### src/rtl/parity_tx.sv
// parity_tx: LSB-first serial transmitter that appends one parity bit to each DATA_W-bit word.
// Define PARITY_ODD_EN for odd parity; the default build sends even parity.
module parity_tx #(
  parameter int DATA_W = 8
) (
  input  logic              clk,
  input  logic              reset,
  input  logic [DATA_W-1:0] din,
  input  logic              load,
  output logic              ready,
  output logic              x,
  output logic              frame,
  output logic              last
);
  localparam int CW = $clog2(DATA_W);
  localparam logic [1:0] IDLE = 2'd0;
  localparam logic [1:0] DATA = 2'd1;
  localparam logic [1:0] PAR  = 2'd2;
  localparam logic [CW-1:0] CNT_LAST = CW'(DATA_W - 1);
  logic [1:0]        state_q, state_d;
  logic [DATA_W-1:0] sh_q, sh_d;
  logic [CW-1:0]     cnt_q, cnt_d;
  logic              acc_q, acc_d;
  logic              par;
  always_comb begin
    state_d = state_q;
    sh_d    = sh_q;
    cnt_d   = cnt_q;
    acc_d   = acc_q;
    if (state_q == IDLE && load) begin
      state_d = DATA;
      sh_d    = din;
      cnt_d   = '0;
      acc_d   = 1'b0;
    end else if (state_q == DATA) begin
      sh_d    = sh_q >> 1;
      acc_d   = acc_q ^ sh_q[0];
      cnt_d   = (cnt_q == CNT_LAST) ? cnt_q : cnt_q + 1'b1;
      state_d = (cnt_q == CNT_LAST) ? PAR : DATA;
    end else if (state_q != IDLE) begin
      state_d = IDLE;
    end
  end
  always_ff @(posedge clk or posedge reset) begin
    if (reset) begin
      state_q <= IDLE;
      sh_q    <= '0;
      cnt_q   <= '0;
      acc_q   <= 1'b0;
    end else begin
      state_q <= state_d;
      sh_q    <= sh_d;
      cnt_q   <= cnt_d;
      acc_q   <= acc_d;
    end
  end
`ifdef PARITY_ODD_EN
  assign par = ~acc_q;
`else
  assign par = acc_q;
`endif
  assign ready = (state_q == IDLE);
  assign frame = (state_q == DATA) || (state_q == PAR);
  assign last  = (state_q == PAR);
  assign x     = (state_q == DATA) ? sh_q[0] : (state_q == PAR) ? par : 1'b0;
endmodule
### config.mk
export PLATFORM = asap7
export DESIGN_NAME = parity_tx
export DESIGN_NICKNAME = d
export VERILOG_FILES = /design/src/rtl/parity_tx.sv
export SDC_FILE = /design/constraint.sdc
export NUM_CORES = 1
export LEC_CHECK = 0
export BUFFER_PORTS_ARGS = -buffer_cell BUFx2_ASAP7_75t_R
export CELL_PAD_IN_SITES_DETAIL_PLACEMENT = 1
export CELL_PAD_IN_SITES_GLOBAL_PLACEMENT = 1
export CORE_ASPECT_RATIO = 1.4
export CORE_UTILIZATION = 40
export CORNER = TC
export CTS_BUF_LIST = BUFx2_ASAP7_75t_R
export CTS_CLUSTER_SIZE = 20
export DETAILED_ROUTE_END_ITERATION = 12
export MAX_ROUTING_LAYER = M5
export PLACE_DENSITY_LB_ADDON = 0.1
export SYNTH_ARGS = -nofsm -noshare
export SYNTH_HDL_FRONTEND = slang
export SYNTH_SLANG_ARGS = --single-unit
### constraint.sdc
# times in ps, capacitances in fF
create_clock -name clk -period 319 [get_ports clk]
set_clock_uncertainty 15 [all_clocks]
set_input_delay 63.8 -clock clk [delete_from_list [all_inputs] [get_ports clk]]
set_output_delay 63.8 -clock clk [all_outputs]
set_load 1 [all_outputs]
==> results.py, run 1 <==
metrics = {
    "floorplanning": {
        "start_util_pct": 42.0,
        "core_area_sq_um": 26.0,
        "rows": 22,
        "die_h_um": 8.18,
        "die_area_sq_um": 52.5,
        "die_x_um": 6.42,
        "num_io_pins": 15,
    },
    "detailed_routing": {
        "vias": 738,
        "drcViolationCount": 0,
        "routed_wl_um": 193,
        "final_antenna_net_count": 0,
        "vias_per_cell": 5.09,
        "dr.pass1.iters": 2,
        "wire_per_inst_um": 1.33,
        "drt_iter0_drc": 6,
    },
    "sta": {
        "finalCritPeriodShare_pct": 92.1,
        "drv_slew": 0,
        "period_needed_ps": 294,
        "relSlewSlack_pct": 62.6,
        "finalSetupTns_ps": 0,
        "setup_viol": 0,
        "grt_setup_unrepaired": "no",
        "hold_ws_ps": 26.8,
        "max_slew.worst_pin.slew_ps": 120,
        "clock.fmax_mhz": 3400,
        "hold_viol": 0,
    },
    "yosys": {
        "synth_cell_types": 21,
        "synth_top_area_share_pct": 48.6,
        "yosys_warnings": 1,
        "ys_ff_latch": 14,
        "yosysTopAreaCell": "DFFASRHQNx1",
        "synthTopCellsByArea": "DFFASRHQNx1, AOI22x1, AO21x1",
        "syn_inst": 71,
        "syn_avg_cell_area_sq_um": 0.154,
        "netlist_area_sq_um": 10.9,
        "ys_seq_area_share_pct": 48.6,
    },
    "critical_path": {
        "cp_num_buf_inv": 2,
        "startpoint": "state_q[1]",
        "slowest_delay_ps": 70,
        "rrSetupSlack_ps": 81,
        "cp.required_ps": 240,
        "path_class": "register to output pin",
        "worst-r2r-cell-count": 3,
        "arrival_ps": 215,
        "crit_family": "flip-flops",
        "rr_endpoint": "sh_q[7]",
        "r2r-start": "state_q[0]",
        "path_cells": "BUFx3 -> AND3x1 -> AO21x1 -> BUFx2",
        "path_max_fanout": 11,
        "start_kind": "register",
        "cp_slowest_cell": "DFFASRHQNx1",
        "worstSetupEndpointType": "output pin",
    },
    "flow_run": {
        "maxCapViolCount": 0,
    },
    "worst_hold_path": {
        "whs_path_depth": 2,
        "hold_path_end": "sh_q[7]",
        "hold_class": "primary input to register",
        "hold_start": "din[7]",
    },
    "cts": {
        "cts_buffer_depth": 2,
        "clkSinkCount": 14,
        "holdBufCountCts": 0,
        "numCtsBuffers": 3,
        "ctsResizeCount": 0,
        "post-cts-setup-buffers": 0,
        "clk_pin_slew_worst_paths_ps": 26,
        "clk_latency_ps": 43,
        "cts_max_level": 1,
        "cts-root-buf": "BUFx2",
        "cts_tree": "done",
    },
    "power_and_ir_drop": {
        "power.density_nw_per_um2": 21300,
        "vdd_drop_max_mv": 6.90,
        "p_leak_uw": 0.00806,
    },
    "grt": {
        "grt_max_degree": 15,
        "use_m2_pct": 10.2,
        "overflow": 0,
        "gr-usage-m4_pct": 1.27,
        "grt_pass1_vias": 735,
        "track_usage_pct": 6.57,
        "grtUsagem3_pct": 10.4,
        "grt_pass1_wl_um": 330,
        "top_usage_layer": "M3",
    },
    "cells_and_area": {
        "final_layout_size_suffix_gt1_share_pct": 27.7,
        "final_net_count": 113,
        "area_growth_pct": 27.0,
        "fillCellCount": 195,
        "diodes": 0,
    },
    "placed_design": {
        "port_buffers": 14,
        "place.gp.congestion": 0.568,
        "hpwl_um": 155,
    },
    "status": {
        "status": "completed",
    },
}
registers in the layout, indices dropped and copies added (netlist names):
signal,flops
acc_q,1
cnt_q,3
sh_q,8
state_q,2
where the power goes:
part / total [uW] / leakage [uW] / switching (uW) / internal (uW)
registers: 111 / 0.00252 / 21.5 / 89.4
clock network: 27.7 / 0.000256 / 17.2 / 10.5
logic: 157 / 0.00529 / 81.2 / 75.8
cells in the mapped netlist:
library cell / number
NAND2x2: 1
OAI22x1: 1
AND2x2: 2
AO32x1: 2
INVx1: 7
AOI21x1: 3
XOR2x2: 1
OA211x2: 1
BUFx6f: 2
INVx4: 1
AND3x1: 3
NAND2x1: 1
OAI21x1: 1
NOR2x1: 8
AO22x2: 1
DFFASRHQNx1: 14
TIEHIx1: 1
OR3x1: 1
BUFx3: 2
AOI22x1: 7
AO21x1: 11
logic make-up (layout without fill, tap and decap cells):
kind of cell	Yosys count	count (layout)	synth area share, %
xor+xnor	1	1	1.47
other cells	1	14	0.401
simple gates	16	16	13.4
compound gates	27	27	28.3
flops	14	14	48.6
buf+inv	12	29	7.88
layout make-up:
| cell class | instances | area, sq um | area share, % |
|---|---|---|---|
| sequential | 14 | 5.31 | 38.3 |
| multi-input combinational | 44 | 4.71 | 34.0 |
| timing repair buffer | 17 | 1.28 | 9.25 |
| tap | 44 | 1.28 | 9.25 |
| tie | 14 | 0.612 | 4.42 |
| inverter | 8 | 0.394 | 2.84 |
| clock buffer | 3 | 0.219 | 1.58 |
| clock inverter | 1 | 0.0583 | 0.421 |
worst max-delay path by stage:
stage	endpoint	slack, ps	cells past startpoint
2_1_floorplan	x	102	4
3_5_place_dp	x	77	4
4_1_cts	x	23	4
6_report	x	25	4
5_1_grt	x	18	4
3_3_place_gp	frame	80	3
cell usage in the layout (no fill, tap or decap), drive strengths merged:
master / instances
AND2: 2
AND3: 3
AO21: 11
AO22: 1
AO32: 2
AOI21: 3
AOI22: 7
BUF: 20
DFFASRHQN: 14
INV: 9
NAND2: 2
NOR2: 8
OA211: 1
OAI21: 1
OAI22: 1
OR3: 1
TIEHI: 14
XOR2: 1
per-layer routing:
metal  share of wire [%]  up-vias  wire length [um]
M7                     0        -                 0
M6                     0        0                 0
M5                   3.1        0                 6
M4                   5.2        9                10
M3                    53       31               102
M2                    38      408                74
M1                     -      290                 -
worst reg2reg max path: cells and delay by family (launching register included):
| family | cells | stage delay [ps] |
|---|---|---|
| AOI/OAI and AO/OA | 2 | 109 |
| buffers and inverters | 1 | 21 |
| DFF | 1 | 76 |
through the flow:
step	total power [uW]	std cells	utilization (%)	worst slack (ps)	area, sq um
CTS	299	145	53.4	22.8	13.9
finish	296	145	53.4	25.3	13.9
global placement	270	141	52.3	79.7	13.6
global route	309	145	53.4	17.5	13.9
detailed placement	271	141	52.3	76.6	13.6
floorplan	251	84	-	102	11.5
No activity file was read; power rests on OpenSTA's default activity.
==> run 2, diff against run 1 <==
Settings changed: ABC_AREA set to 1, GPL_ROUTABILITY_DRIVEN set to 0.
==> run 2 against run 1 <==
  * Worst setup slack worse by 13 ps
  * Largest cell class is now multi-input combinational cells
  * Hold slack got worse by 7.1 ps
  * Clock power hardly changed
  * First-iteration DRC count down 67%
  * Combinational power hardly changed
  * Sequential power shrank 11%
  * Critical path depth fell by 1
  * Critical path type unchanged
  * Die area grew 6.0%
==> results.py, run 2 <==
metrics = {
    "grt": {
        "grtUsagem3_pct": 10.6,
        "grt_pass1_vias": 825,
        "grt_pass1_wl_um": 326,
        "grt_max_degree": 15,
        "overflow": 0,
        "track_usage_pct": 6.14,
        "use_m2_pct": 8.28,
        "top_usage_layer": "M3",
        "gr-usage-m4_pct": 1.47,
    },
    "sta": {
        "relSlewSlack_pct": 62.8,
        "period_needed_ps": 307,
        "finalSetupTns_ps": 0,
        "hold_ws_ps": 19.7,
        "clock.fmax_mhz": 3260,
        "max_slew.worst_pin.slew_ps": 119,
        "setup_viol": 0,
        "grt_setup_unrepaired": "no",
        "finalCritPeriodShare_pct": 96.3,
        "drv_slew": 0,
        "hold_viol": 0,
    },
    "critical_path": {
        "cp.required_ps": 240,
        "path_cells": "AND3x1 -> AO21x1 -> BUFx2",
        "start_kind": "register",
        "worstSetupEndpointType": "output pin",
        "rrSetupSlack_ps": 61,
        "cp_slowest_cell": "DFFASRHQNx1",
        "slowest_delay_ps": 100,
        "crit_family": "flip-flops",
        "path_class": "register to output pin",
        "path_max_fanout": 6,
        "arrival_ps": 228,
        "cp_num_buf_inv": 1,
    },
    "cells_and_area": {
        "final_net_count": 124,
        "fin_cells": 158,
        "diodes": 0,
        "top_regs": "sh_q x8, cnt_q x3, state_q x2",
        "area_growth_pct": 26.1,
        "final_layout_size_suffix_gt1_share_pct": 29.5,
        "fillCellCount": 218,
        "regMostFlops": "sh_q",
        "largest_register_ffs": 8,
        "final_common_cell": "NAND2x1",
        "stdcell_area_sq_um": 14.9,
        "final_cell_mix": "NAND2x1, BUFx2, DFFASRHQNx1, TIEHIx1, INVx1",
    },
    "detailed_routing": {
        "drcViolationCount": 0,
        "dr.pass1.iters": 2,
        "wire_per_inst_um": 1.18,
        "vias": 733,
        "final_antenna_net_count": 0,
        "vias_per_cell": 4.64,
        "drt_iter0_drc": 2,
        "routed_wl_um": 186,
    },
    "floorplanning": {
        "die_x_um": 6.60,
        "die_area_sq_um": 55.7,
        "rows": 23,
        "start_util_pct": 42.0,
        "core_area_sq_um": 28.2,
        "die_h_um": 8.44,
        "num_io_pins": 15,
    },
    "placed_design": {
        "port_buffers": 14,
        "hpwl_um": 145,
        "placed_area_sq_um": 14.7,
        "dp_cells": 154,
    },
    "cts": {
        "clk_pin_slew_worst_paths_ps": 27,
        "cts_max_level": 1,
        "cts_tree": "done",
        "cts-root-buf": "BUFx2",
        "clk_latency_ps": 43,
        "cts_buffer_depth": 2,
        "post-cts-setup-buffers": 0,
        "clkSinkCount": 14,
        "ctsResizeCount": 0,
        "holdBufCountCts": 0,
        "numCtsBuffers": 3,
    },
    "power_and_ir_drop": {
        "vdd_drop_max_mv": 8.41,
        "power.density_nw_per_um2": 19100,
        "power_uw": 286,
        "p_leak_uw": 0.00866,
    },
    "yosys": {
        "yosysTopAreaCell": "DFFASRHQNx1",
        "synth_cell_types": 23,
        "yosys_warnings": 1,
        "yosysMostFrequentCell": "NAND2x1",
        "syn_inst": 81,
        "synth_top_area_share_pct": 44.8,
        "synth_async_sr_flop_share_pct": 100,
        "ys_ff_latch": 14,
        "synthTopCellsByArea": "DFFASRHQNx1, NAND2x1, AOI22x1",
        "synthTopCellsByCount": "NAND2x1, DFFASRHQNx1, INVx1",
        "syn_avg_cell_area_sq_um": 0.146,
        "netlist_area_sq_um": 11.8,
        "ys_seq_area_share_pct": 44.8,
        "synthFlopType": "DFFASRHQNx1",
    },
    "flow_run": {
        "maxCapViolCount": 0,
    },
    "status": {
        "status": "completed",
    },
    "worst_hold_path": {
        "hold_class": "primary input to register",
    },
}
[run 2: cell families after synthesis]
group / Yosys count / synth area share, %
AO/OA/AOI/OAI: 15 / 16.0
XOR/XNOR: 1 / 1.35
buffers and inverters: 18 / 9.36
flip-flops: 14 / 44.8
other: 1 / 0.369
AND/OR/NAND/NOR: 32 / 28.1
[run 2: tightest hold or removal path, delay by kind of cell]
kind,cells,cell delay [ps]
AND/OR/NAND/NOR,1,8
buffers and inverters,1,15
AO/OA/AOI/OAI,1,9
[run 2: area by class of cell]
class,count,area [sq um],share of cell area [%]
timing repair buffer,16,1.20,8.01
tie,14,0.612,4.10
inverter,16,0.816,5.47
multi-input combinational,48,5.38,36.0
sequential,14,5.31,35.5
clock inverter,1,0.0583,0.391
clock buffer,3,0.219,1.46
tap,46,1.34,8.98
[run 2: stage by stage]
step	setup slack (ps)	util, %
2_1_floorplan	76.7	-
5_1_grt	3.57	53.0
3_5_place_dp	61.4	52.0
6_report	11.8	53.0
4_1_cts	9.94	53.0
3_3_place_gp	63.3	52.0
[run 2: per-layer routing]
| metal | routed length (um) | share of wire, % |
|---|---|---|
| M2 | 69 | 37 |
| M7 | 0 | 0 |
| M5 | 9 | 4.8 |
| M6 | 0 | 0 |
| M3 | 96 | 52 |
| M4 | 11 | 5.9 |
[run 2: worst paths after layout]
check | start | to | depth (start not counted)
max in group asynchronous | reset | sh_q[0] | 2
setup reg to reg | state_q[1] | cnt_q[1] | 7
hold reg to reg | cnt_q[2] | cnt_q[2] | 1
min in group asynchronous | reset | sh_q[3] | 2
setup / recovery | state_q[1] | x | 3
hold / removal | din[6] | sh_q[6] | 3
[run 2: power by group]
group          internal [uW]  leakage, uW  total [uW]  switching [uW]
logic                   64.1      0.00608         159            94.5
clock network           10.5     0.000256        27.7            17.2
registers               81.2      0.00232        99.2            17.9
==> run 3, diff against run 2 <==
==> constraint.sdc (replaced) <==
# times in ps, capacitances in fF
create_clock -name clk -period 319 [get_ports clk]
set_clock_uncertainty 15 [all_clocks]
set_input_delay 0 -clock clk [delete_from_list [all_inputs] [get_ports clk]]
set_output_delay 0 -clock clk [all_outputs]
set_load 1 [all_outputs]
==> run 3 against run 2 <==
  * Routed wire length up 31%
  * Largest cell class unchanged
  * Clock power fell by 6%
  * Largest power group unchanged
  * Combinational power increased by 14%
  * Core utilization up 8.0 points
  * Power rose by 9.2%
  * Hold slack worse by 19 ps
  * Fmax is 17% higher
  * Worst setup slack gained 44 ps
  * Cell count up 20%
==> results.py, run 3 (synthesis gave the netlist of run 2 again) <==
metrics = {
    "status": {
        "status": "completed",
    },
    "sta": {
        "finalCritPeriodShare_pct": 82.6,
        "relSlewSlack_pct": 61.8,
        "drv_slew": 0,
        "clock.fmax_mhz": 3800,
        "hold_viol": 0,
        "period_needed_ps": 263,
        "max_slew.worst_pin.slew_ps": 122,
        "grt_setup_unrepaired": "no",
        "setup_viol": 0,
        "finalSetupTns_ps": 0,
    },
    "critical_path": {
        "path_class": "register to register",
        "start_kind": "register",
        "worstSetupEndpointType": "register",
        "startpoint": "state_q[1]",
        "path_max_fanout": 11,
        "worst-r2r-cell-count": 6,
        "rr_endpoint": "sh_q[1]",
        "crit_end": "sh_q[1]",
        "rrSetupSlack_ps": 56,
        "cp.required_ps": 331,
        "r2r-start": "state_q[1]",
        "arrival_ps": 275,
    },
    "cts": {
        "numCtsBuffers": 3,
        "ctsResizeCount": 0,
        "cts_buffer_depth": 2,
        "clkSinkCount": 14,
        "clk_latency_ps": 42,
        "cts_max_level": 1,
        "cts-root-buf": "BUFx2",
        "cts_tree": "done",
        "clk_pin_slew_worst_paths_ps": 25,
    },
    "floorplanning": {
        "die_area_sq_um": 55.7,
        "die_x_um": 6.60,
        "num_io_pins": 15,
        "die_h_um": 8.44,
        "rows": 23,
        "core_area_sq_um": 28.2,
        "start_util_pct": 42.0,
    },
    "cells_and_area": {
        "final_net_count": 156,
        "final_common_cell": "BUFx2",
        "final_cell_mix": "BUFx2, NAND2x1, DFFASRHQNx1, TIEHIx1, INVx1",
        "top_regs": "sh_q x8, cnt_q x3, state_q x2",
        "final_layout_size_suffix_gt1_share_pct": 44.8,
        "area_growth_pct": 45.1,
        "largest_register_ffs": 8,
        "diodes": 0,
        "regMostFlops": "sh_q",
        "finish.utilization_pct": 61.0,
    },
    "detailed_routing": {
        "dr_wl_m4_um": 12,
        "final_antenna_net_count": 0,
        "routed_wl_um": 244,
        "vias": 895,
        "drt_iter0_drc": 4,
        "vias_per_cell": 4.74,
        "m3WireLength_um": 133,
        "dr.pass1.iters": 2,
        "wire_per_inst_um": 1.29,
        "wl_m2_um": 91,
        "drcViolationCount": 0,
        "highest_layer": "M5",
    },
    "grt": {
        "overflow": 0,
        "track_usage_pct": 7.79,
        "grt_max_degree": 15,
        "grt_pass1_vias": 891,
        "grt_pass1_wl_um": 409,
    },
    "flow_run": {
        "maxCapViolCount": 0,
    },
    "worst_hold_path": {
        "hold_class": "primary input to async pin",
    },
    "power_and_ir_drop": {
        "power.density_nw_per_um2": 18100,
        "p_leak_uw": 0.0110,
        "vdd_drop_max_mv": 8.04,
    },
    "placed_design": {
        "hpwl_um": 157,
        "port_buffers": 14,
    },
}
[run 3: cell types whose count changed in the layout (fill, tap and decap cells not counted), sizes merged]
cell | previous run | this run
INV | 17 | 16
BUF | 19 | 51
[run 3: area by class of cell]
class | count | area [sq um]
Fill cell | 241 | 11.0
Multi-Input combinational cell | 48 | 5.38
Sequential cell | 14 | 5.31
Timing Repair Buffer | 48 | 3.50
Tap cell | 46 | 1.34
Inverter | 16 | 0.816
Tie cell | 14 | 0.612
Clock buffer | 3 | 0.219
[run 3: worst min path at each step]
| stage | slack, ps | startpoint | end | cells after the start |
|---|---|---|---|---|
| 6_report | 0.2 | reset | sh_q[4] | 4 |
| 5_1_grt | 3 | reset | sh_q[4] | 4 |
| 4_1_cts | 2 | reset | sh_q[3] | 4 |
| 3_5_place_dp | 7 | din[5] | sh_q[5] | 3 |
| 3_3_place_gp | 7 | din[4] | sh_q[4] | 3 |
| 2_1_floorplan | -12 | din[0] | sh_q[0] | 2 |
[run 3: power by group]
part | switching (uW) | total, uW | internal, uW
combinational | 99.1 | 182 | 82.9
clock | 16.1 | 25.9 | 9.77
sequential | 22.5 | 104 | 81.3
[run 3: metrics by stage]
stage,instance area (sq um),setup WS (ps),cells,total power [uW],hold slack [ps]
finish,17.2,55.6,189,312,0.192
global route,17.2,46.0,189,324,3.39
CTS,17.2,55.2,189,312,1.94
detailed placement,14.5,68.4,152,256,6.98
global placement,14.5,71.1,152,254,6.95
floorplan,12.4,97.2,94,240,-11.8
[run 3: what timing repair did]
action	in CTS	in global routing
setup buffers	0	0
hold buffers	34	0
endpoints found under the hold margin	26	0
[run 3: critical path, stage by stage, from the launching register on]
cell and delay [ps]:
DFFASRHQNx1 99, INVx5 16, NOR2x2 34, AOI22x1 24, BUFx2 26, NAND2x1 11, BUFx2 20
[run 3: per-layer routing]
metal  track usage [%]  up-vias
M5                1.95        0
M1                   -      360
M3                13.1       30
M4                1.70       12
M2                12.1      493
M7                   -        -
M6                   -        0
